$ cat src/rtl/receptor_serial_paridade.sv
// Serial receiver for 8-bit-period frames (start, D0..D4 LSB first, parity, stop).
// Deserialises the frame into E[4:0] and P and holds them for the Display stage.
// Parity is forwarded verbatim; Display is responsible for validating it.
module receptor_serial_paridade #(
  parameter int unsigned CICLOS_POR_BIT = 4,
  parameter int unsigned LARGURA_CONT   = 8
) (
  input  logic       clk,
  input  logic       rst_n,
  input  logic       rx,
  output logic [4:0] E,
  output logic       P,
  output logic       pronto,
  output logic       erro_quadro,
  output logic       ocupado
);

  localparam logic [LARGURA_CONT-1:0] LP_FIM_BIT  = LARGURA_CONT'(CICLOS_POR_BIT - 1);
  localparam logic [LARGURA_CONT-1:0] LP_MEIO_BIT = LARGURA_CONT'(CICLOS_POR_BIT / 2 - 1);
  localparam logic [2:0]              LP_ULT_DADO = 3'd4;

  typedef enum logic [2:0] {
    OCIOSO   = 3'd0,
    INICIO   = 3'd1,
    DADOS    = 3'd2,
    PARIDADE = 3'd3,
    PARADA   = 3'd4,
    ESPERA   = 3'd5
  } t_estado;

  t_estado                 r_estado;
  logic                    r_rx_meta;
  logic                    r_rx_s;
  logic [LARGURA_CONT-1:0] r_cnt;
  logic [2:0]              r_indice;
  logic [4:0]              r_shift;
  logic                    r_par;
  logic [4:0]              r_E;
  logic                    r_P;
  logic                    r_pronto;
  logic                    r_erro_quadro;
  logic                    r_ocupado;

  logic w_fim_bit;
  logic w_meio_bit;

  assign w_fim_bit  = (r_cnt == LP_FIM_BIT);
  assign w_meio_bit = (r_cnt == LP_MEIO_BIT);

  // Two-flop synchroniser for the asynchronous serial line; idles high.
  always_ff @(posedge clk) begin
    if (!rst_n) begin
      r_rx_meta <= 1'b1;
      r_rx_s    <= 1'b1;
    end else begin
      r_rx_meta <= rx;
      r_rx_s    <= r_rx_meta;
    end
  end

  // Frame FSM with bit timing, deserialisation and registered outputs.
  always_ff @(posedge clk) begin
    if (!rst_n) begin
      r_estado      <= OCIOSO;
      r_cnt         <= '0;
      r_indice      <= '0;
      r_shift       <= '0;
      r_par         <= 1'b0;
      r_E           <= 5'b00000;
      r_P           <= 1'b1;
      r_pronto      <= 1'b0;
      r_erro_quadro <= 1'b0;
      r_ocupado     <= 1'b0;
    end else begin
      r_pronto      <= 1'b0;
      r_erro_quadro <= 1'b0;
      case (r_estado)
        OCIOSO: begin
          if (!r_rx_s) begin
            r_estado  <= INICIO;
            r_cnt     <= '0;
            r_ocupado <= 1'b1;
          end
        end
        INICIO: begin
          if (w_meio_bit) begin
            r_cnt <= '0;
            if (!r_rx_s) begin
              r_estado <= DADOS;
              r_indice <= '0;
            end else begin
              // Start bit did not survive to mid-bit: treat as a glitch.
              r_estado  <= OCIOSO;
              r_ocupado <= 1'b0;
            end
          end else begin
            r_cnt <= r_cnt + LARGURA_CONT'(1);
          end
        end
        DADOS: begin
          if (w_fim_bit) begin
            r_cnt             <= '0;
            r_shift[r_indice] <= r_rx_s;
            r_indice          <= r_indice + 3'd1;
            if (r_indice == LP_ULT_DADO) begin
              r_estado <= PARIDADE;
            end
          end else begin
            r_cnt <= r_cnt + LARGURA_CONT'(1);
          end
        end
        PARIDADE: begin
          if (w_fim_bit) begin
            r_cnt    <= '0;
            r_par    <= r_rx_s;
            r_estado <= PARADA;
          end else begin
            r_cnt <= r_cnt + LARGURA_CONT'(1);
          end
        end
        PARADA: begin
          if (w_fim_bit) begin
            r_cnt <= '0;
            if (r_rx_s) begin
              r_E       <= r_shift;
              r_P       <= r_par;
              r_pronto  <= 1'b1;
              r_estado  <= OCIOSO;
              r_ocupado <= 1'b0;
            end else begin
              r_erro_quadro <= 1'b1;
              r_estado      <= ESPERA;
            end
          end else begin
            r_cnt <= r_cnt + LARGURA_CONT'(1);
          end
        end
        ESPERA: begin
          // Held-low line must return high before a new start bit is honoured.
          if (r_rx_s) begin
            r_estado  <= OCIOSO;
            r_ocupado <= 1'b0;
          end
        end
        default: begin
          r_estado  <= OCIOSO;
          r_ocupado <= 1'b0;
        end
      endcase
    end
  end

  assign E           = r_E;
  assign P           = r_P;
  assign pronto      = r_pronto;
  assign erro_quadro = r_erro_quadro;
  assign ocupado     = r_ocupado;

endmodule

$ cat config.mk
export PLATFORM = asap7
export DESIGN_NAME = receptor_serial_paridade
export DESIGN_NICKNAME = d
export VERILOG_FILES = /design/src/rtl/receptor_serial_paridade.sv
export SDC_FILE = /design/constraint.sdc
export NUM_CORES = 1
export LEC_CHECK = 0
export ABC_AREA = 1
export BUFFER_PORTS_ARGS = -buffer_cell BUFx4_ASAP7_75t_R
export CAP_MARGIN = 20
export CORE_MARGIN = 1.5
export CORE_UTILIZATION = 25
export CORNER = WC
export DETAILED_ROUTE_END_ITERATION = 6
export SETUP_SLACK_MARGIN = 10.0
export SLEW_MARGIN = 20
export SYNTH_ARGS = -nofsm -noshare
export SYNTH_HDL_FRONTEND = slang
export SYNTH_SLANG_ARGS = --single-unit
$ cat constraint.sdc
# times in ps, capacitances in fF
create_clock -name clk -period 410 [get_ports clk]
set_input_delay 41 -clock clk [delete_from_list [all_inputs] [get_ports clk]]
set_output_delay 41 -clock clk [all_outputs]
set_load 5 [all_outputs]
==> metrics.csv, run 1 <==
metric,value,unit
grt_first_pass_wirelength,856,µm
detail_route.wirelength.m2,212,µm
drt_first_pass_iters,4,
chipWidth,13.9,µm
worst_skew_pair.late_latency,80,ps
number_of_global_route_vias_before_repair,1889,
finClkSkew,5.64,ps
final.min_clock_period,383,ps
clk_sinks,31,
type_of_the_worst_setup_path,register to register,
post_layout_nonfiller_instances,350,
yosysWarningCount,1,
ys_types,31,
final_cell_mix,"INVx1, DFFHQNx1, NOR2x1",
cts_buffers,5,
hold-path-cell-count,2,
worst_ep_arrival_time,442,ps
amount_of_wire_on_m4_after_detailed_routing,22,µm
mostFrequentLayoutCell,INVx1,
synth_cells,248,
fraction_of_layout_cells_with_a_size_suffix_above_1,0.289,
row_count,40,
yosysSeqAreaShare,0.302,
final_global_route_overflow_total,0,
buffer_ports.inserted,11,
vias_per_cell,5.57,
largest_net_degree_at_the_start_of_global_routing,15,
pin_count,12,
cts_root_buf,BUFx4,
status,finished clean,
worst-r2r-cell-count,7,
final-setup-viol-count,0,
wl_per_cell,1.41,µm
finalSetupTns,0,ps
floorplan_die_height,13.9,µm
num-nets-final,272,
power_density,5110,nW/µm²
critical_path.max_stage_delay,109,ps
clock_path_buffers,2,
drc_violations_left,0,
final_estimated_routing_congestion_in_global_placement,0.534,
m3WireLength,244,µm
areaGrowthSynthToFinish,13.7,%
critical_path_cell_count,7,
post_synth_instance_area,29.9,µm²
worst_path_max_delay_cell,DFFHQNx1,
worst-endpoint-required,469,ps
timing_hold_violations_final,0,
fp.dieArea,194,µm²
routed_wl,493,µm
final_max_slew_viol_count,0,
ir_worst_vdd,1.80,mV
n_antenna_cell,0,
hp-class,input pin to register,
detailroute.via_count,1951,
syn-num-nets,251,
worst_setup_path_start_kind,register,
worst_setup_path_end_kind,register,
path_cells,BUFx2 > NOR2x2 > INVx1 > NAND2x2 > NOR2x1 > AND2x2 > NOR3x1,
worst-slew-pin-transition,171,ps
yosys_register_bits,31,
maxSlewHeadroom,0.465,
grt_usage,0.0338,
min_period_over_period,0.935,
max_freq,2.61,GHz
h-tree-depth,2,
crit_fanout,6,
dpl.hpwl,384,µm
initial_utilization,0.254,
postLayoutCoreUtil,0.289,
syn_area_per_cell,0.121,µm²
dp.cells,337,
power.static_leakage,450,nW
core_area,118,µm²
postSynth.topFlopCell,DFFHQNx1,
unrepaired_setup_endpoints_after_global_routing,no,
synth-async-reset-ratio,0,
top_layer_used,M5,
worst_setup_hold_path_clk_slew,34,ps
crit_family,simple AND/OR/NAND/NOR gates,
final_antenna_net_count,0,
cts_tree,built,
drt_iter0_drc,30,
cap_viol_max_count,0,
cp_num_buf_inv,2,
cells by family (layout without fill, tap and decap cells):
logic type,Yosys count,count (layout),synth area share
compound gates,51,51,0.189
flops,31,31,0.302
buf+inv,59,81,0.118
simple gates,103,103,0.369
xor+xnor,4,4,0.0219
through the flow:
stage	hold slack (ps)	setup slack, ps	power (mW)	area, µm²
finish	5.86	26.7	0.174	34.0
global route	2.64	10.2	0.180	34.0
CTS	5.21	21.8	0.175	33.7
detailed placement	71.7	25.0	0.121	32.7
global placement	72.0	22.0	0.121	32.7
floorplan	58.0	20.0	0.114	29.9
power breakdown:
group / switching [mW] / internal (mW)
clock: 0.0262 / 0.0294
sequential: 0.00223 / 0.0738
combinational: 0.0271 / 0.0148
worst paths after layout:
check	start	endpoint	slack, ps
worst max-delay path	r_estado[2]	r_cnt[3]	27
worst min register to register	r_rx_meta	r_rx_s	72
worst min-delay path	rx	r_rx_meta	6
worst max register to register	r_estado[2]	r_cnt[3]	27
cell usage after synthesis (2+ instances only):
cell,count,area share
AND2x2,8,0.023
AND2x4,2,0.0097
AND3x1,11,0.032
AO21x1,8,0.023
AOI21x1,18,0.070
BUFx2,6,0.015
BUFx6f,3,0.015
DFFHQNx1,31,0.30
INVx1,43,0.063
INVx2,3,0.0058
NAND2x1,22,0.064
NAND2x2,7,0.034
NAND3x1,11,0.059
NOR2x1,24,0.070
NOR2x2,6,0.029
NOR3x1,4,0.021
OA211x2,6,0.023
OA21x2,6,0.020
OAI21x1,11,0.043
OR3x1,2,0.0058
OR4x1,4,0.014
XOR2x2,3,0.016
metal layers:
| metal | up-vias | global-route usage |
|---|---|---|
| M5 | 0 | 0.0119 |
| M3 | 49 | 0.0641 |
| M1 | 821 | - |
| M4 | 13 | 0.0116 |
| M7 | - | 0 |
| M2 | 1068 | 0.0771 |
| M6 | 0 | 0 |
registers in the layout, indices dropped and copies added, names as in the netlist, 3 cells and up:
register  flops
r_cnt         8
E             5
r_shift       5
r_estado      3
r_indice      3
final cells by class:
cell class | instances | area, µm²
fillers | 519 | 83.8
multi-input cells | 158 | 17.4
flip-flops and latches | 31 | 9.04
repair buffers | 27 | 2.33
well taps | 80 | 2.33
inverters | 46 | 2.06
clock buffers | 7 | 0.831
clock inverters | 1 | 0.0729
what timing repair did:
action,in CTS,in global routing
endpoints found under the setup margin,0,4
hold buffers,1,0
resized for setup,0,1
setup buffers,0,4
hold endpoints to repair,1,0
Note: power is estimated with default switching activity, not from simulation.
==> inputs of run 2 (changes only) <==
CORE_UTILIZATION = 55   (was 25)
PLACE_DENSITY = 0.75   (was unset)
==> metrics.csv, run 2 (synthesized netlist as in run 1, its figures left out) <==
metric,value,unit
buffer_ports.inserted,11,
areaGrowthSynthToFinish,9.55,%
mostFrequentLayoutCell,INVx1,
clk_sinks,31,
power.static_leakage,439,nW
timing_hold_violations_final,0,
floorplan_die_height,10.4,µm
finClkSkew,7.80,ps
worst_ep_arrival_time,440,ps
clock_path_buffers,2,
drt_iter0_drc,37,
setup.reg_to_reg.worst_slack,24,ps
grt_first_pass_wirelength,788,µm
num-nets-final,268,
type_of_the_worst_setup_path,register to register,
fp.dieArea,108,µm²
hp-start,rst_n,
endpoint,r_indice[1],
final-setup-viol-count,0,
ir_worst_vdd,1.44,mV
final_cell_mix,"INVx1, DFFHQNx1, NOR2x1",
min_period_over_period,0.941,
holdWs,17.5,ps
placed_area,31.7,µm²
worst_setup_path_start_kind,register,
power_density,4980,nW/µm²
worst_setup_path_end_kind,register,
largest_net_degree_at_the_start_of_global_routing,15,
maxSlewHeadroom,0.463,
hp-class,input pin to register,
timing.critical_path.from,r_cnt[4],
cap_viol_max_count,0,
final_estimated_routing_congestion_in_global_placement,0.536,
finalSetupTns,0,ps
unrepaired_setup_endpoints_after_global_routing,no,
n_antenna_cell,0,
dpl.hpwl,371,µm
final_global_route_overflow_total,0,
number_of_flip_flops_in_the_largest_register,8,
timing.rr.end,r_indice[1],
crit_fanout,7,
worst-r2r-cell-count,7,
core_area,51.6,µm²
chipWidth,10.4,µm
row_count,26,
cts_buffers,5,
worst-slew-pin-transition,172,ps
final_antenna_net_count,0,
routed_wl,460,µm
vias_per_cell,5.83,
cts_tree,built,
postLayoutCoreUtil,0.636,
register_containing_the_most_flip_flops_in_the_final_layout,r_cnt,
worst_skew_pair.late_latency,77,ps
drt_first_pass_iters,3,
pin_count,12,
status,finished clean,
worst_setup_hold_path_clk_slew,49,ps
amount_of_wire_on_m4_after_detailed_routing,25,µm
final.min_clock_period,386,ps
drc_violations_left,0,
wl_per_cell,1.45,µm
number_of_global_route_vias_before_repair,1767,
rr_startpoint,r_cnt[4],
cts_root_buf,BUFx2,
detail_route.wirelength.m2,210,µm
fraction_of_layout_cells_with_a_size_suffix_above_1,0.282,
final_area,32.8,µm²
initial_utilization,0.580,
worst-endpoint-required,464,ps
m3WireLength,215,µm
grt_usage,0.0551,
fillerInstances,307,
detailroute.via_count,1853,
max_freq,2.59,GHz
final_max_slew_viol_count,0,
h-tree-depth,2,
run 2: changes by cell type in the layout (fill, tap and decap cells not counted):
cell / delta
NAND2x1: -1
BUFx3: -2
BUFx2: +3
BUFx4f: -1
BUFx4: -5
INVx5: +1
NAND2x2: +1
run 2: metrics by stage:
| step | std cells | total power [mW] | setup WS [ps] |
|---|---|---|---|
| floorplan | 248 | 0.114 | 20.0 |
| global route | 318 | 0.168 | 8.54 |
| CTS | 315 | 0.164 | 18.0 |
| finish | 318 | 0.163 | 24.1 |
| detailed placement | 306 | 0.120 | 24.6 |
| global placement | 306 | 0.119 | 26.8 |
run 2: how the worst min path moves through the flow:
stage           endpoint  slack (ps)  cells after the start
5_1_grt           r_rx_s          16                      3
2_1_floorplan  r_rx_meta          58                      1
4_1_cts        r_rx_meta           4                      2
3_5_place_dp      r_rx_s          70                      1
3_3_place_gp      r_rx_s          71                      1
6_report          r_rx_s          18                      3
run 2: layout make-up:
type | count | area, µm² | area share
well taps | 52 | 1.52 | 0.0463
clock buffers | 6 | 0.569 | 0.0173
clock inverters | 2 | 0.175 | 0.00534
multi-input cells | 158 | 17.4 | 0.531
flip-flops and latches | 31 | 9.04 | 0.276
repair buffers | 23 | 2.01 | 0.0614
inverters | 46 | 2.06 | 0.0627
run 2: per-layer routing:
layer  up-vias  share of wire  GRT usage
M7           -              0          0
M6           0              0          0
M5           0          0.017     0.0126
M4          14          0.054     0.0159
M3          59           0.47      0.102
M2         967           0.46      0.137
M1         813              -          -
run 2: worst max-delay path: stages (launching register included):
cell and delay, ps:
DFFHQNx1 107, AND2x2 49, NAND2x2 29, NOR2x2 40, NOR2x1 40, INVx1 38, AO21x1 41, AOI21x1 18
run 2: report_power, final:
group	internal [mW]	switching, mW
combinational	0.0142	0.0266
sequential	0.0734	0.00217
clock	0.0199	0.0264
total	0.107	0.0552
run 2: what timing repair did:
item                       CTS  global route
setup buffers                0             2
setup endpoints to repair    0             7
gates resized for setup      0             2
hold buffers                 1             1
hold endpoints to repair     1             1
==> inputs of run 3 (changes only) <==
CTS_BUF_LIST = BUFx4_ASAP7_75t_R   (was unset)
==> metrics.csv, run 3 (synthesized netlist as in run 1, its figures left out) <==
metric,value,unit
status,finished clean,
clock_path_buffers,2,
final_max_slew_viol_count,0,
drt_iter0_drc,49,
mostFrequentLayoutCell,INVx1,
final.min_clock_period,385,ps
crit_fanout,6,
power.static_leakage,435,nW
floorplan_die_height,10.4,µm
num-nets-final,266,
final_antenna_net_count,0,
initial_utilization,0.580,
cp_num_buf_inv,1,
final_cell_mix,"INVx1, DFFHQNx1, NOR2x1",
total_power,163,µW
dp_slack,24.6,ps
cts_buffers,5,
hp-class,input pin to register,
postLayoutSetupSlackWorst,25.1,ps
fp.dieArea,108,µm²
power_density,5020,nW/µm²
critical_path.max_stage_delay,103,ps
dpl.hpwl,371,µm
register_containing_the_most_flip_flops_in_the_final_layout,r_cnt,
fraction_of_layout_cells_with_a_size_suffix_above_1,0.273,
cts_tree,built,
areaGrowthSynthToFinish,8.82,%
clk_sinks,31,
finClkSkew,4.51,ps
vias_per_cell,5.91,
worst_ep_arrival_time,442,ps
maxSlewHeadroom,0.462,
number_of_global_route_vias_before_repair,1774,
unrepaired_setup_endpoints_after_global_routing,no,
finalSetupTns,0,ps
core_area,51.6,µm²
h-tree-depth,2,
ir_worst_vdd,1.25,mV
drt_first_pass_iters,2,
crit_family,simple AND/OR/NAND/NOR gates,
buffer_ports.inserted,11,
n_antenna_cell,0,
worst_setup_hold_path_clk_slew,33,ps
worst-endpoint-required,468,ps
largest_net_degree_at_the_start_of_global_routing,15,
number_of_flip_flops_in_the_largest_register,8,
worst-slew-pin-transition,172,ps
timing_hold_violations_final,0,
worst_setup_path_end_kind,register,
grt_first_pass_wirelength,792,µm
row_count,26,
pin_count,12,
cap_viol_max_count,0,
final_estimated_routing_congestion_in_global_placement,0.536,
worst_path_max_delay_cell,DFFHQNx1,
grt_usage,0.0559,
detailroute.via_count,1868,
drc_violations_left,0,
worst_skew_pair.late_latency,79,ps
type_of_the_worst_setup_path,register to register,
cts_root_buf,BUFx4,
min_period_over_period,0.939,
routed_wl,464,µm
final_global_route_overflow_total,0,
wl_per_cell,1.47,µm
max_freq,2.60,GHz
fillerInstances,304,
path_cells,NOR2x2 > INVx1 > NOR2x1 > NAND2x1 > NAND2x1 > AO21x2 > NOR3x1,
final-setup-viol-count,0,
chipWidth,10.4,µm
worst_setup_path_start_kind,register,
most_repeated_library_cell_on_the_critical_path,NAND2x1,
## run 3: changes by cell type in the layout (fill, tap and decap cells not counted), sizes merged
cell / change
BUF: -3
INV: +1
## run 3: worst reg2reg max path: stages (launching register included)
cell      delay, ps
DFFHQNx1        103
NOR2x2           42
INVx1            30
NOR2x1           27
NAND2x1          50
NAND2x1          33
AO21x2           58
NOR3x1           21
## run 3: power by group
group | internal [mW] | switching [mW] | total (mW)
logic | 0.0139 | 0.0265 | 0.0408
clock network | 0.0198 | 0.0268 | 0.0466
registers | 0.0737 | 0.00216 | 0.0760
## run 3: layout make-up
cell class,count,area [µm²],area share
Multi-Input combinational cell,158,17.4,0.533
Sequential cell,31,9.04,0.278
Inverter,46,2.06,0.0631
Timing Repair Buffer,21,1.85,0.0569
Tap cell,52,1.52,0.0466
Clock buffer,5,0.510,0.0157
Clock inverter,3,0.233,0.00717
## run 3: timing repair
item | in CTS | in global routing
setup buffers | 0 | 1
resized for setup | 0 | 0
endpoints found under the setup margin | 0 | 1
hold buffers | 1 | 0
endpoints found under the hold margin | 1 | 0
## run 3: path summary, 6_finish.rpt
kind,from,endpoint,slack (ps),depth (start not counted)
hold / removal,rx,r_rx_meta,7,2
hold reg to reg,r_rx_meta,r_rx_s,67,1
setup reg to reg,r_cnt[1],r_cnt[2],25,7
setup / recovery,r_cnt[1],r_cnt[2],25,7
## run 3: metal layers
metal / wire (µm) / track usage / vias to the layer above / share of wire
M7: 0 / 0 / - / 0
M6: 0 / 0 / 0 / 0
M5: 9 / 0.0160 / 0 / 0.019
M4: 25 / 0.0159 / 11 / 0.054
M3: 219 / 0.101 / 56 / 0.47
M2: 209 / 0.139 / 992 / 0.45
M1: - / - / 809 / -
## run 3: per-stage QoR
step | instance area, µm² | instances | utilization | hold slack (ps)
finish | 32.6 | 316 | 0.632 | 7.39
global route | 32.6 | 316 | 0.632 | 4.06
CTS | 32.5 | 315 | 0.630 | 7.28
detailed placement | 31.7 | 306 | 0.614 | 70.2
global placement | 31.7 | 306 | 0.614 | 71.3
floorplan | 29.9 | 248 | - | 58.0
